## config.mk

```make
export PLATFORM = ihp-sg13g2
export DESIGN_NAME = data_mem_ctrl
export DESIGN_NICKNAME = d
export VERILOG_FILES = /design/src/rtl/data_mem_ctrl.sv
export SDC_FILE = /design/constraint.sdc
export NUM_CORES = 1
export LEC_CHECK = 0
export BUFFER_PORTS_ARGS = -buffer_cell sg13g2_buf_2
export CAP_MARGIN = 20
export CORE_ASPECT_RATIO = 0.75
export CORE_MARGIN = 20
export CORE_UTILIZATION = 40
export DETAILED_ROUTE_END_ITERATION = 7
export GPL_TIMING_DRIVEN = 0
export PLACE_DENSITY = 0.65
export SKIP_LAST_GASP = 1
export SYNTH_ARGS = -nofsm -noshare
export SYNTH_HDL_FRONTEND = slang
export SYNTH_SLANG_ARGS = --single-unit
```

## constraint.sdc

```tcl
create_clock -name clk -period 1.64 [get_ports clk]
set_clock_uncertainty 0.15 [all_clocks]
set_input_delay 0.164 -clock clk [delete_from_list [all_inputs] [get_ports clk]]
set_output_delay 0.164 -clock clk [all_outputs]
set_load 0.03 [all_outputs]
```

## src/rtl/data_mem_ctrl.sv

```systemverilog
// ---------------------------------------------------------------------------
// data_mem_ctrl
//
// Memory-stage responder for the pipeline's load/store path. A request from
// the control decode (memRead/memWrite with byteOp and zeroExtendFlag) is
// turned into one (byte) or two (word, big-endian) transactions on a
// byte-wide req/ack SRAM port. The pipeline is held with stall until the
// access completes, then done pulses for one cycle with the extended load
// result on rdata.
//
// Parameters:
//   ADDR_W       byte address width
//   ACK_TIMEOUT  cycles one byte transaction may wait for mem_ack (1..255)
//
// Ports:
//   clk, rst                rising-edge clock, asynchronous active-high reset
//   memRead, memWrite       load / store request (write wins if both are set)
//   byteOp                  1 = byte access, 0 = 16-bit word
//   zeroExtendFlag          byte loads: 1 = zero-extend, 0 = sign-extend
//   addr, wdata             byte address and store data (SB uses wdata[7:0])
//   rdata                   load result, valid while done = 1
//   stall, done, bus_err    pipeline hold, completion pulse, sticky error
//   mem_req, mem_we         SRAM byte transaction request / write enable
//   mem_addr, mem_wdata     SRAM byte address / write byte
//   mem_ack, mem_rdata      SRAM completion / read byte
//
// Optional feature (compile-time macro DMEM_ALIGN_CHECK_EN):
//   When defined, a word access at an odd address is never issued; the block
//   goes straight to DONE, raises bus_err and returns rdata = 0. When not
//   defined, such an access is performed as two byte transactions at A, A+1.
// ---------------------------------------------------------------------------
module data_mem_ctrl #(
  parameter int ADDR_W      = 16,
  parameter int ACK_TIMEOUT = 15
) (
  input  logic              clk,
  input  logic              rst,
  input  logic              memRead,
  input  logic              memWrite,
  input  logic              byteOp,
  input  logic              zeroExtendFlag,
  input  logic [ADDR_W-1:0] addr,
  input  logic [15:0]       wdata,
  output logic [15:0]       rdata,
  output logic              stall,
  output logic              done,
  output logic              bus_err,
  output logic              mem_req,
  output logic              mem_we,
  output logic [ADDR_W-1:0] mem_addr,
  output logic [7:0]        mem_wdata,
  input  logic              mem_ack,
  input  logic [7:0]        mem_rdata
);

  typedef enum logic [1:0] {
    IDLE  = 2'd0,
    BYTE0 = 2'd1,
    BYTE1 = 2'd2,
    DONE  = 2'd3
  } state_t;

  state_t state_q, state_d;

  // Latched request, captured read bytes and bookkeeping.
  logic              write_q,  write_d;
  logic              byte_q,   byte_d;
  logic              zext_q,   zext_d;
  logic [ADDR_W-1:0] addr_q,   addr_d;
  logic [15:0]       wdata_q,  wdata_d;
  logic [7:0]        hiByte_q, hiByte_d;
  logic [7:0]        loByte_q, loByte_d;
  logic              abort_q,  abort_d;
  logic              err_q,    err_d;
  logic [7:0]        cnt_q,    cnt_d;

  logic accept;
  logic misalign;
  logic inXfer;
  logic timeoutHit;

  assign accept = memRead | memWrite;
  assign inXfer = (state_q == BYTE0) || (state_q == BYTE1);

`ifdef DMEM_ALIGN_CHECK_EN
  assign misalign = ~byteOp & addr[0];
`else
  assign misalign = 1'b0;
`endif

  // The abort fires on the edge that ends the ACK_TIMEOUT-th waiting cycle,
  // so exactly ACK_TIMEOUT cycles are spent with mem_req high and no ack.
  // An ack arriving on that same cycle still wins.
  assign timeoutHit = inXfer && !mem_ack && (cnt_q == 8'(ACK_TIMEOUT - 1));

  // State register.
  always_ff @(posedge clk or posedge rst) begin
    if (rst) begin
      state_q <= IDLE;
    end else begin
      state_q <= state_d;
    end
  end

  // Next-state logic.
  always_comb begin
    state_d = state_q;
    unique case (state_q)
      IDLE: begin
        if (accept) begin
          state_d = misalign ? DONE : BYTE0;
        end
      end
      BYTE0: begin
        if (mem_ack) begin
          state_d = byte_q ? DONE : BYTE1;
        end else if (timeoutHit) begin
          state_d = DONE;
        end
      end
      BYTE1: begin
        if (mem_ack || timeoutHit) begin
          state_d = DONE;
        end
      end
      DONE: begin
        // The pipeline advances on this edge, so any request visible now
        // belongs to the access just finished and must not be re-accepted.
        state_d = IDLE;
      end
      default: state_d = IDLE;
    endcase
  end

  // Datapath next-state: request latch, read-byte capture, ack timer and
  // the sticky error flag.
  always_comb begin
    write_d  = write_q;
    byte_d   = byte_q;
    zext_d   = zext_q;
    addr_d   = addr_q;
    wdata_d  = wdata_q;
    hiByte_d = hiByte_q;
    loByte_d = loByte_q;
    abort_d  = abort_q;
    err_d    = err_q;
    cnt_d    = cnt_q;

    unique case (state_q)
      IDLE: begin
        if (accept) begin
          write_d  = memWrite;
          byte_d   = byteOp;
          zext_d   = zeroExtendFlag;
          addr_d   = addr;
          wdata_d  = wdata;
          hiByte_d = 8'h00;
          loByte_d = 8'h00;
          abort_d  = misalign;
          cnt_d    = 8'd0;
          if (misalign) begin
            err_d = 1'b1;
          end
        end
      end
      BYTE0, BYTE1: begin
        if (mem_ack) begin
          // Clearing on ack also gives BYTE1 a fresh timer on entry.
          cnt_d = 8'd0;
          if (state_q == BYTE0) begin
            hiByte_d = mem_rdata;
          end else begin
            loByte_d = mem_rdata;
          end
        end else begin
          cnt_d = cnt_q + 8'd1;
          if (timeoutHit) begin
            abort_d = 1'b1;
            err_d   = 1'b1;
          end
        end
      end
      DONE: begin
        cnt_d = 8'd0;
      end
      default: begin
        cnt_d = 8'd0;
      end
    endcase
  end

  // Datapath registers.
  always_ff @(posedge clk or posedge rst) begin
    if (rst) begin
      write_q  <= 1'b0;
      byte_q   <= 1'b0;
      zext_q   <= 1'b0;
      addr_q   <= '0;
      wdata_q  <= 16'h0000;
      hiByte_q <= 8'h00;
      loByte_q <= 8'h00;
      abort_q  <= 1'b0;
      err_q    <= 1'b0;
      cnt_q    <= 8'd0;
    end else begin
      write_q  <= write_d;
      byte_q   <= byte_d;
      zext_q   <= zext_d;
      addr_q   <= addr_d;
      wdata_q  <= wdata_d;
      hiByte_q <= hiByte_d;
      loByte_q <= loByte_d;
      abort_q  <= abort_d;
      err_q    <= err_d;
      cnt_q    <= cnt_d;
    end
  end

  // Outputs. Everything is decoded from registered state, so the async
  // reset drops mem_req in the same cycle it asserts. Bus fields are forced
  // to zero outside a transaction.
  always_comb begin
    stall     = (state_q == IDLE && accept) || inXfer;
    done      = (state_q == DONE);
    bus_err   = err_q;
    mem_req   = inXfer;
    mem_we    = inXfer & write_q;
    mem_addr  = '0;
    mem_wdata = 8'h00;
    rdata     = 16'h0000;

    if (state_q == BYTE0) begin
      mem_addr = addr_q;
      if (write_q) begin
        // Big-endian: a word's first transaction carries the high byte.
        mem_wdata = byte_q ? wdata_q[7:0] : wdata_q[15:8];
      end
    end else if (state_q == BYTE1) begin
      mem_addr = addr_q + ADDR_W'(1);
      if (write_q) begin
        mem_wdata = wdata_q[7:0];
      end
    end

    if (state_q == DONE && !write_q && !abort_q) begin
      if (!byte_q) begin
        rdata = {hiByte_q, loByte_q};
      end else if (zext_q) begin
        rdata = {8'h00, hiByte_q};
      end else begin
        rdata = {{8{hiByte_q[7]}}, hiByte_q};
      end
    end
  end

endmodule

```

Word level (Yosys, flattened, before mapping)
Cells that the tools add are included.

word-level totals
  flip-flop bits (word level) = 63
  latch bits = 0
  bits in writable memories = 0
  ROM bits = 0
  memories kept = 0

cells by class
  add/subtract/negate cells = 2
  multipliers = 0
  divide/modulo/power cells = 0
  order comparisons = 0
  equality and inequality tests = 12
  shift operators = 0
  multiplexer cells = 29
  bitwise gates (word level) = 3
  reduce and logical (&&, ||, !) cells = 20

operator list
  kind                                                                   number
  8-bit two-way mux                                                      11
  16-bit two-way mux                                                     5
  8-bit case mux with 2 select lines                                     2
  8-bit case mux with 3 select lines                                     1
  16-bit by 1-bit adder with 16-bit output, second input constant        1
  2-bit != test, second input constant                                   6
  4-bit AND reduction                                                    3
  8-bit by 1-bit adder with 8-bit output, second input constant          1
  8-bit by 4-bit equality test with 1-bit output, second input constant  1
  2-bit two-way mux                                                      4
  2-bit case mux with 4 select lines                                     1
  3-bit AND reduction                                                    2
  1-bit logical AND                                                      5
  2-bit equality test, second input constant                             2
  1-bit two-way mux                                                      4
  1-bit logical NOT                                                      3
  1-bit logical OR                                                       3
  3-bit != test, second input constant                                   1
  2-bit by 1-bit equality test with 1-bit output, second input constant  1
  2-bit logical NOT                                                      1
  2-bit by 1-bit != test with 1-bit output, second input constant        1
  1-bit case mux with 2 select lines                                     1
  2-bit AND reduction                                                    1
  2-bit nonzero test                                                     1
  4 further kinds                                                        4

Logic depth before layout (Yosys ltp)
Gate-level depths: netlist of run 1.

  word-level depth = 7
  gate-level depth with buffers = 7

Worst setup path before layout of run 1
OpenSTA, ideal clock, no wires.

  kind = reg-to-output
  start = register state_q[1]
  end = output rdata[13]
  arrival = 1.050 ns
  path slack = 0.276 ns
  cell stages (with the launch flop) = 6
  path buffers = 2
  path through = dfrbpq_1 buf_8 and2_1 nand2_1 buf_1 a21oi_1

between the ends
  longest elaborated chain between the ends = 4

ends and longest elaborated chain
  element                         line  source
  from (decl)                     63    state_t state_q, state_d;
  from (signal assigned)          101   state_q <= state_d;
  2-bit equality test             --
  named net done                  46    output logic done,
  1-bit logical AND (2 in a row)  245   if (state_q == DONE && !write_q && !abort_q) begin
  16-bit two-way mux              245
  to (decl)                       44    output logic [15:0] rdata,

The timed path passes the listed nets, and every way through them passes these cells.

Worst setup path after layout of run 1
  start = register addr_q[3]
  end = output mem_addr[11]

between the ends
  longest elaborated chain between the ends = 3

ends and longest elaborated chain
  element                                   line  source
  from (decl)                               69    logic [ADDR_W-1:0] addr_q, addr_d;
  from (signal assigned)                    209   addr_q <= addr_d;
  16-bit by 1-bit adder with 16-bit output  239   mem_addr = addr_q + ADDR_W'(1);
  16-bit two-way mux                        238   end else if (state_q == BYTE1) begin
  16-bit two-way mux                        232   if (state_q == BYTE0) begin
  to (decl)                                 50    output logic [ADDR_W-1:0] mem_addr,

Every way passes these cells.

==> results of run 1 <==
-- what timing repair did --
item,CTS,global route
endpoints found under the hold margin,51,0
hold buffers,45,0
gates resized for setup,35,27
setup endpoints to repair,39,39
setup buffers,18,5
gates cloned,0,0
pin swaps,2,9
-- Yosys cell counts, types with 8 or more instances --
cell | count | area (um2)
nor2b_1 | 27 | 245
xor2_1 | 11 | 160
a22oi_1 | 22 | 239
a21oi_1 | 22 | 200
a21o_1 | 8 | 102
nand3_1 | 8 | 72.6
nand4_1 | 8 | 87.1
and2_1 | 13 | 118
buf_1 | 10 | 72.6
inv_1 | 12 | 65.3
dfrbpq_1 | 63 | 3090
mux2_1 | 51 | 925
nor2_1 | 26 | 189
nand2_1 | 9 | 65.3
o21ai_1 | 11 | 99.8
nand2b_1 | 13 | 118
-- worst max-delay path by stage --
stage | startpoint | end | slack, ns | cells after the start
floorplan | rst | abort_q | 0.01 | 1
global placement | rst | addr_q[12] | -0.52 | 2
detailed placement | state_q[1] | mem_wdata[5] | -0.02 | 8
CTS | addr_q[1] | mem_addr[12] | 0.003 | 7
global route | addr_q[0] | mem_addr[11] | -0.06 | 7
finish | addr_q[3] | mem_addr[11] | -0.005 | 7
-- state kept, by name, indices dropped and copies added, names as in the netlist --
name	count
cnt_q	8
zext_q	1
loByte_q	8
state_q	2
write_q	1
addr_q	16
byte_q	1
wdata_q	16
bus_err	1
hiByte_q	8
abort_q	1
-- cells by family (layout without fill, tap and decap cells) --
| kind of cell | Yosys count | count (layout) | share of synthesized area |
|---|---|---|---|
| buf+inv | 37 | 241 | 0.0535 |
| flops | 63 | 63 | 0.479 |
| xor+xnor | 15 | 15 | 0.0338 |
| mux | 51 | 51 | 0.144 |
| simple gates | 131 | 131 | 0.191 |
| compound gates | 63 | 63 | 0.0993 |
-- layout make-up --
type	instances	area (um2)	share of cell area
sequential	63	3100	0.330
multi-input combinational	260	3060	0.325
timing repair buffer	187	2120	0.226
clock buffer	17	749	0.0798
buffer	24	296	0.0315
inverter	12	67.1	0.00715
clock inverter	1	5.44	0.000579
-- worst max-delay path: cells and delay by family (launching register included) --
kind	cells	cell delay [ns]
flops	1	0.18
buf+inv	3	0.31
compound gates	1	0.09
simple gates	3	0.46
-- routing by layer --
metal,global-route usage,share of wire,up-vias
Metal1,-,-,1715
Metal2,0.181,0.53,1442
Metal3,0.126,0.46,36
Metal4,0,0.0078,0
Metal5,0,0,-
-- power groups by stage --
stage / Combinational [mW] / Sequential [mW] / Clock, mW
after global routing: 3.74 / 3.29 / 2.10
final: 3.48 / 3.23 / 2.01
after floorplan: 2.14 / 3.17 / 0
after CTS: 3.32 / 3.23 / 2.04
after detailed placement: 2.96 / 3.26 / 0
after global placement: 2.82 / 3.25 / 0
-- through the flow --
stage | cells | cell area (um2) | hold WS [ns] | total power, mW | TNS, ns
detailed placement | 480 | 7480 | 0.123 | 6.22 | -0.0205
global route | 564 | 9390 | 0.0585 | 9.13 | -0.435
global placement | 451 | 7270 | 0.124 | 6.07 | -31.63
CTS | 561 | 9240 | 0.0435 | 8.59 | 0
finish | 564 | 9390 | 0.0535 | 8.72 | -0.00516
floorplan | 360 | 6440 | 0.116 | 5.30 | 0
==> impl_metrics.csv, run 1 <==
group,metric,value,unit
outcome,outcome,"finished, violations left",
outcome,violations,"fanout limit, setup timing",
place,pre_cts_slack,-0.0160,ns
synthesis,syn-cell-area,6440,um2
clock_tree,clkSinkCount,63,
layout,layout_commonest_cell,"buf_2",
layout,utilization,0.608,
critical_path,rr_worst_depth,8,
critical_path,crit_type,"register to output port",
critical_path,cp_data_arrival_time,1.33,ns
drt,first_pass_iters,4,
place,portBuffers,91,
clock_tree,clock_path_buffers,2,
drt,routedWlPerCell,27.1,um
floorplanning,start_util,0.417,
sta,hold_violations,0,
synthesis,ys_ff_latch,63,
grt,grt_pass1_wl,23300,um
drt,drc,0,
min_path,hp-class,"input port to register",
power_and_ir_drop,vdd_drop_max,10000,uV
floorplanning,well_tap_count,0,
drt,drt-total-wl,15300,um
drt,vias_per_cell,5.66,
floorplanning,io_pins,92,
power_and_ir_drop,p_comb_frac,0.399,
drt,route.metal3.wl,7030,um
layout,final_cell_mix,"99 x buf_2, 58 x dfrbpq_1, 51 x mux2_1",
sta,fin_ws,-0.00516,ns
drt,ant_nets,0,
power_and_ir_drop,clockPowerShare,0.230,
synthesis,yosys_warnings,1,
place,hpwlAfterDp,11300,um
sta,maxSlewHeadroom,0.829,
critical_path,rr_startpoint,"state_q[1]",
sta,setup_viol,1,
clock_tree,h-tree-depth,4,
critical_path,cp_max_fo,7,
grt,overflow,0,
floorplanning,dieArea,28000,um2
min_path,hp-start,"memRead",
floorplanning,core_area,15400,um2
critical_path,startpoint_type,"register",
floorplanning,dieHeight,150,um
min_path,holdPathEnd,"cnt_q[0]",
place,place.gp.congestion,0.528,
sta,period_minus_slack,1.65,ns
power_and_ir_drop,seq_power_share,0.371,
synthesis,synth_cell_types,31,
critical_path,max_stage_delay,0.18,ns
power_and_ir_drop,intPower,6.20,mW
sta,fmaxAchievable,608,MHz
power_and_ir_drop,powerDensity,928,nW/um2
clock_tree,root_buffer,"buf_8",
critical_path,crit_path_end_kind,"output port",
job,cap_violations,0,
grt,track_usage,0.0753,
grt,antenna_found_initial,0,
power_and_ir_drop,p_leak,467,nW
layout,syn2layout_area_growth,45.8,%
synthesis,syn_area_per_cell,17.9,um2
layout,n_fill_cell,778,
sta,fanout_violations,1,
synthesis,synthesis.nets,407,
sta,finalCritPeriodShare,1.00,
layout,drive_above_1_share,0.287,
critical_path,rr_endpoint,"addr_q[8]",
sta,drv_slew,0,
synthesis,postSynthCellCount,360,
floorplanning,num_rows,28,
sta,worstMarginPinSlew,0.429,ns
clock_tree,cts.clk_slew.worst_paths,0.03,ns
drt,drt-metal2-wl,8140,um
drt,routed-wl-metal4,119,um
critical_path,cp_cell_sequence,"and4_1, buf_8, nand4_1, buf_4, or3_1, a21oi_2, buf_8",
power_and_ir_drop,sw_frac_of_total,0.288,
synthesis,yosysSeqAreaShare,0.479,
clock_tree,cts_tree,"done",
clock_tree,clock_latency,0.29,ns
layout,final_nets,612,
critical_path,reg2reg_slack,0.17,ns
drt,drt_iter0_drc,96,
floorplanning,die_w,187,um
sta,rsz0062_at_grt,"yes",
critical_path,required,1.33,ns
synthesis,synthFlopType,"dfrbpq_1",
clock_tree,numCtsBuffers,17,
power_and_ir_drop,p_switching,2.51,mW
layout,diodes,0,
grt,grt_max_degree,17,
critical_path,path_common_cell,"buf_8",
min_path,min_path_cells,4,
drt,vias,3193,
critical_path,crit_slowest_cell,"dfrbpq_2",
grt,grt_pass1_vias,3487,
Note: power is estimated with default switching activity, not from simulation.
==> run 2, diff against run 1 <==
MAX_ROUTING_LAYER = Metal4   (was not set)
RECOVER_POWER = 100   (was not set)
==> run 2 against run 1 <==
Against the previous run: the run still ends with fanout limit, setup timing unresolved; register-to-register slack lost 0.04 ns; worst hold slack lost 0.0014 ns; worst setup slack lost 0.0068 ns; via count grew 1.7%; critical path depth is the same; non-clock buffer count grew 4; clock-buffer cell count is the same; combinational power is essentially flat; flip-flop and latch count is the same; total power shrank 0.11%; final area is essentially flat.
==> impl_metrics.csv, run 2 (synthesis gave the netlist of run 1 again) <==
group,metric,value,unit
critical_path,crit_path_end_kind,"output port",
floorplanning,dieArea,28000,um2
floorplanning,core_area,15400,um2
grt,grt_pass1_wl,23400,um
critical_path,rr_startpoint,"state_q[1]",
outcome,outcome,"finished, violations left",
sta,finalSetupTns,-0.0119,ns
floorplanning,dieHeight,150,um
critical_path,required,1.33,ns
layout,reg.largest.list,"addr_q: 16 flops, wdata_q: 16 flops",
grt,overflow,0,
power_and_ir_drop,powerDensity,928,nW/um2
place,place_area,7480,um2
sta,fmaxAchievable,605,MHz
sta,worstMarginPinSlew,0.380,ns
place,pre_cts_slack,-0.0160,ns
power_and_ir_drop,p_leak,468,nW
place,portBuffers,91,
job,cap_violations,0,
drt,drc,0,
power_and_ir_drop,intPower,6.19,mW
drt,drt_iter0_drc,108,
power_and_ir_drop,p_comb_frac,0.398,
sta,maxSlewHeadroom,0.849,
place,place.gp.congestion,0.658,
outcome,violations,"fanout limit, setup timing",
layout,syn2layout_area_growth,45.7,%
critical_path,crit_type,"register to output port",
min_path,hp-start,"memRead",
critical_path,cp_max_fo,5,
critical_path,startpoint_type,"register",
critical_path,rr_endpoint,"cnt_q[1]",
layout,diodes,0,
sta,hold_violations,0,
layout,final_cell_mix,"87 x buf_2, 61 x buf_1, 56 x dfrbpq_1",
place,hpwlAfterDp,11300,um
sta,hold_ws,0.0520,ns
min_path,holdPathEnd,"cnt_q[0]",
power_and_ir_drop,clockPowerShare,0.231,
grt,grt_max_degree,17,
clock_tree,cts.clk_slew.worst_paths,0.03,ns
layout,final_nets,616,
floorplanning,die_w,187,um
power_and_ir_drop,p_switching,2.52,mW
grt,antenna_found_initial,0,
clock_tree,cts_tree,"done",
sta,fin_ws,-0.0119,ns
power_and_ir_drop,seq_power_share,0.371,
clock_tree,clock_latency,0.30,ns
drt,routedWlPerCell,27.0,um
sta,fanout_violations,1,
floorplanning,io_pins,92,
drt,ant_nets,0,
power_and_ir_drop,sw_frac_of_total,0.289,
sta,setup_viol,1,
floorplanning,start_util,0.417,
min_path,hp-class,"input port to register",
clock_tree,root_buffer,"buf_8",
grt,track_usage,0.105,
layout,drive_above_1_share,0.262,
clock_tree,clock_path_buffers,2,
layout,finalInstanceArea,9390,um2
critical_path,cp_data_arrival_time,1.34,ns
power_and_ir_drop,vdd_drop_max,12700,uV
layout,layout_commonest_cell,"buf_2",
drt,vias_per_cell,5.71,
drt,vias,3246,
sta,drv_slew,0,
min_path,min_path_cells,4,
clock_tree,h-tree-depth,4,
critical_path,reg2reg_slack,0.13,ns
drt,first_pass_iters,4,
floorplanning,well_tap_count,0,
sta,period_minus_slack,1.65,ns
clock_tree,clkSinkCount,63,
sta,rsz0062_at_grt,"yes",
sta,finalCritPeriodShare,1.01,
floorplanning,num_rows,28,
clock_tree,numCtsBuffers,17,
drt,drt-total-wl,15400,um
grt,grt_pass1_vias,3510,
critical_path,rr_worst_depth,8,
[run 2: changes by cell type in the layout (fill, tap and decap cells not counted)]
cell      before  now
a21oi_1       16   17
buf_8         14   15
a21oi_2        6    5
dfrbpq_2       5    7
buf_1         42   61
and3_1         6    5
buf_2         99   87
and3_2         1    2
dfrbpq_1      58   56
buf_4         12    8
[run 2: layout make-up]
class,count,area [um2]
fillers,775,6060
flip-flops and latches,63,3100
multi-input cells,260,3050
repair buffers,190,2120
clock buffers,17,749
plain buffers,25,298
inverters,12,67.1
clock inverters,1,5.44
[run 2: critical path: stages, from the launching register on]
cell      delay (ns)
dfrbpq_2        0.18
and4_1          0.18
buf_8           0.09
nand4_1         0.16
buf_2           0.13
o21ai_1         0.13
a21oi_2         0.09
buf_4           0.10
[run 2: routing by layer]
layer	wire length, um	GRT usage	up-vias
Metal5	0	-	-
Metal4	312	0	0
Metal3	7080	0.126	52
Metal2	7960	0.182	1472
Metal1	-	-	1722
[run 2: through the flow]
stage	utilization	power (mW)	std cells
2_1_floorplan	-	5.30	360
3_3_place_gp	0.471	6.07	451
3_5_place_dp	0.484	6.22	480
4_1_cts	0.598	8.59	561
5_1_grt	0.608	9.11	568
6_report	0.608	8.71	568
[run 2: how the worst max path moves through the flow]
stage | end | from | depth (start not counted)
6_report | mem_addr[14] | addr_q[0] | 7
5_1_grt | mem_addr[14] | addr_q[0] | 7
4_1_cts | mem_addr[12] | addr_q[1] | 7
3_5_place_dp | mem_wdata[5] | state_q[1] | 8
3_3_place_gp | addr_q[12] | rst | 2
2_1_floorplan | abort_q | rst | 1
[run 2: repair_timing]
item	in CTS	in global routing
pin swaps	2	14
gates resized for setup	35	28
setup buffers	18	8
hold endpoints to repair	51	0
endpoints found under the setup margin	39	38
hold buffers	45	0
[run 2: power by group through the flow]
stage                     Clock [mW]  Combinational (mW)  Sequential (mW)
after floorplan                    0                2.14             3.17
after global placement             0                2.82             3.25
after detailed placement           0                2.96             3.26
after CTS                       2.04                3.32             3.23
after global routing            2.09                3.73             3.29
final                           2.01                3.46             3.23
==> run 3, diff against run 2 <==
CORE_ASPECT_RATIO = 1.2   (was 0.75)
CORE_UTILIZATION = 49   (was 40)
PLACE_DENSITY = 0.77   (was 0.65)
==> run 3 against run 2 <==
Against the previous run: the run still ends with fanout limit, setup timing unresolved; via count rose by 7.6%; clock-buffer cell count unchanged; final area down 1.8%; highest routed layer unchanged; clock power shrank 42%; sequential power about the same; cell count decreased by 1.1%; wire length is 7.8% higher; maximum frequency down 0.82%.
==> impl_metrics.csv, run 3 (synthesis gave the netlist of run 1 again) <==
group,metric,value,unit
floorplanning,well_tap_count,0,
sta,fanout_violations,1,
layout,multi_input_area,3090,um2
power_and_ir_drop,sw_frac_of_total,0.309,
clock_tree,numCtsBuffers,17,
sta,worstMarginPinSlew,0.386,ns
critical_path,cp_max_fo,8,
critical_path,rr_worst_depth,8,
floorplanning,dieHeight,166,um
sta,period_minus_slack,1.67,ns
power_and_ir_drop,vdd_drop_max,12600,uV
power_and_ir_drop,p_leak,304,nW
layout,drive_above_1_share,0.283,
floorplanning,dieArea,24000,um2
floorplanning,io_pins,92,
floorplanning,start_util,0.511,
power_and_ir_drop,powerDensity,891,nW/um2
drt,drt-total-wl,16600,um
grt,antenna_found_initial,0,
drt,vias,3492,
sta,drv_slew,0,
layout,seq_area,3100,um2
clock_tree,cts.clk_slew.worst_paths,0.03,ns
clock_tree,clock_latency,0.33,ns
layout,syn2layout_area_growth,43.0,%
grt,grt_pass1_vias,3554,
grt,grt_pass1_wl,24700,um
clock_tree,h-tree-depth,4,
critical_path,path_common_cell,"buf_1",
drt,first_pass_iters,4,
layout,finalNonFillerCells,562,
critical_path,crit_slowest_cell,"dlygate4sd3_1",
critical_path,crit_type,"input port to register",
critical_path,rr_endpoint,"addr_q[9]",
critical_path,cp_data_arrival_time,1.73,ns
critical_path,crit_path_end_kind,"register",
drt,routedWlPerCell,29.5,um
place,portBuffers,91,
outcome,outcome,"finished, violations left",
critical_path,reg2reg_slack,0.05,ns
power_and_ir_drop,seq_power_share,0.396,
critical_path,max_stage_delay,0.37,ns
grt,grt_max_degree,17,
power_and_ir_drop,clockPowerShare,0.142,
clock_tree,root_buffer,"buf_4",
power_and_ir_drop,intPower,5.67,mW
layout,final_nets,610,
sta,hold_violations,0,
critical_path,rr_startpoint,"state_q[0]",
layout,n_fill_cell,523,
critical_path,required,1.70,ns
drt,ant_nets,0,
power_and_ir_drop,p_comb_frac,0.462,
sta,finalCritPeriodShare,1.02,
drt,drc,0,
sta,fmaxAchievable,600,MHz
drt,drt_iter0_drc,234,
outcome,violations,"fanout limit, setup timing",
floorplanning,core_area,12600,um2
min_path,hp-class,"input port to async pin",
layout,diodes,0,
critical_path,startpoint_type,"input port",
floorplanning,die_w,145,um
grt,track_usage,0.128,
layout,utilization,0.731,
clock_tree,clock_path_buffers,2,
layout,finalInstanceArea,9210,um2
place,pre_cts_slack,0.0395,ns
sta,setup_viol,27,
clock_tree,cts_tree,"done",
floorplanning,num_rows,32,
layout,layout_commonest_cell,"buf_2",
drt,vias_per_cell,6.21,
clock_tree,clkSinkCount,63,
power_and_ir_drop,p_switching,2.53,mW
place,place.gp.congestion,0.678,
layout,final_cell_mix,"75 x buf_2, 55 x dfrbpq_1, 53 x buf_1",
critical_path,cp_cell_sequence,"dlygate4sd3_1, buf_1, nor2_1, nand2b_1, buf_1, buf_4, buf_1, mux2_1",
place,place_inst,479,
sta,maxSlewHeadroom,0.846,
place,hpwlAfterDp,11400,um
sta,rsz0062_at_grt,"yes",
place,place_area,7470,um2
grt,overflow,0,
layout,reg.largest.list,"addr_q: 16 flops, wdata_q: 16 flops",
job,cap_violations,0,
sta,fin_ws,-0.0255,ns
==> run 3: cell types whose count changed in the layout (fill, tap and decap cells not counted), moves of 2 or more <==
cell | previous run | this run
buf_1 | 61 | 53
buf_2 | 87 | 75
buf_8 | 15 | 42
nor2_2 | 3 | 5
nor2_1 | 24 | 22
nor2b_1 | 27 | 25
a21oi_2 | 5 | 9
nor2b_2 | 3 | 5
buf_16 | 16 | 0
buf_4 | 8 | 10
a21oi_1 | 17 | 13
==> run 3: how the worst max path moves through the flow <==
stage | startpoint | endpoint | slack, ns | depth (start not counted)
3_3_place_gp | rst | addr_q[9] | -0.48 | 2
5_1_grt | addr_q[0] | mem_addr[9] | -0.12 | 8
4_1_cts | addr_q[3] | mem_addr[9] | -0.03 | 8
2_1_floorplan | rst | abort_q | 0.01 | 1
6_report | memWrite | wdata_q[4] | -0.03 | 8
3_5_place_dp | state_q[0] | mem_addr[14] | 0.04 | 8
==> run 3: critical path, delay by kind of cell <==
kind,cells,cell delay (ns)
buffers and inverters,5,1.10
AND/OR/NAND/NOR,2,0.23
multiplexers,1,0.22
==> run 3: metal layers <==
metal | routed length, um | track usage | vias up
Metal2 | 9670 | 0.256 | 1645
Metal4 | 683 | 0.00114 | 0
Metal1 | - | - | 1719
Metal5 | 0 | - | -
Metal3 | 6210 | 0.126 | 128
==> run 3: final cells by class <==
cell class,instances,share of cell area
sequential,63,0.337
multi-input combinational,260,0.335
timing repair buffer,185,0.243
clock buffer,17,0.0425
buffer,24,0.0347
inverter,12,0.00729
clock inverter,1,0.000591
==> run 3: through the flow <==
stage               setup TNS (ns)  hold slack (ns)  power, mW
floorplan                        0            0.116       5.30
global placement            -29.41            0.125       6.02
detailed placement               0            0.125       6.22
CTS                        -0.0940           0.0945       7.79
global route                 -4.59            0.104       8.56
finish                      -0.283           0.0836       8.21
==> run 3: repair_timing <==
action | CTS | global route
hold buffers | 46 | 0
setup buffers | 13 | 7
hold endpoints to repair | 53 | 0
endpoints found under the setup margin | 39 | 42
pin swaps | 7 | 12
resized for setup | 43 | 51
==> run 3: power groups by stage <==
stage	combinational (mW)	clock (mW)	sequential [mW]
final	3.79	1.17	3.25
after global routing	4.02	1.24	3.30
after CTS	3.38	1.18	3.23
after detailed placement	2.96	0	3.26
after global placement	2.78	0	3.24
after floorplan	2.14	0	3.17
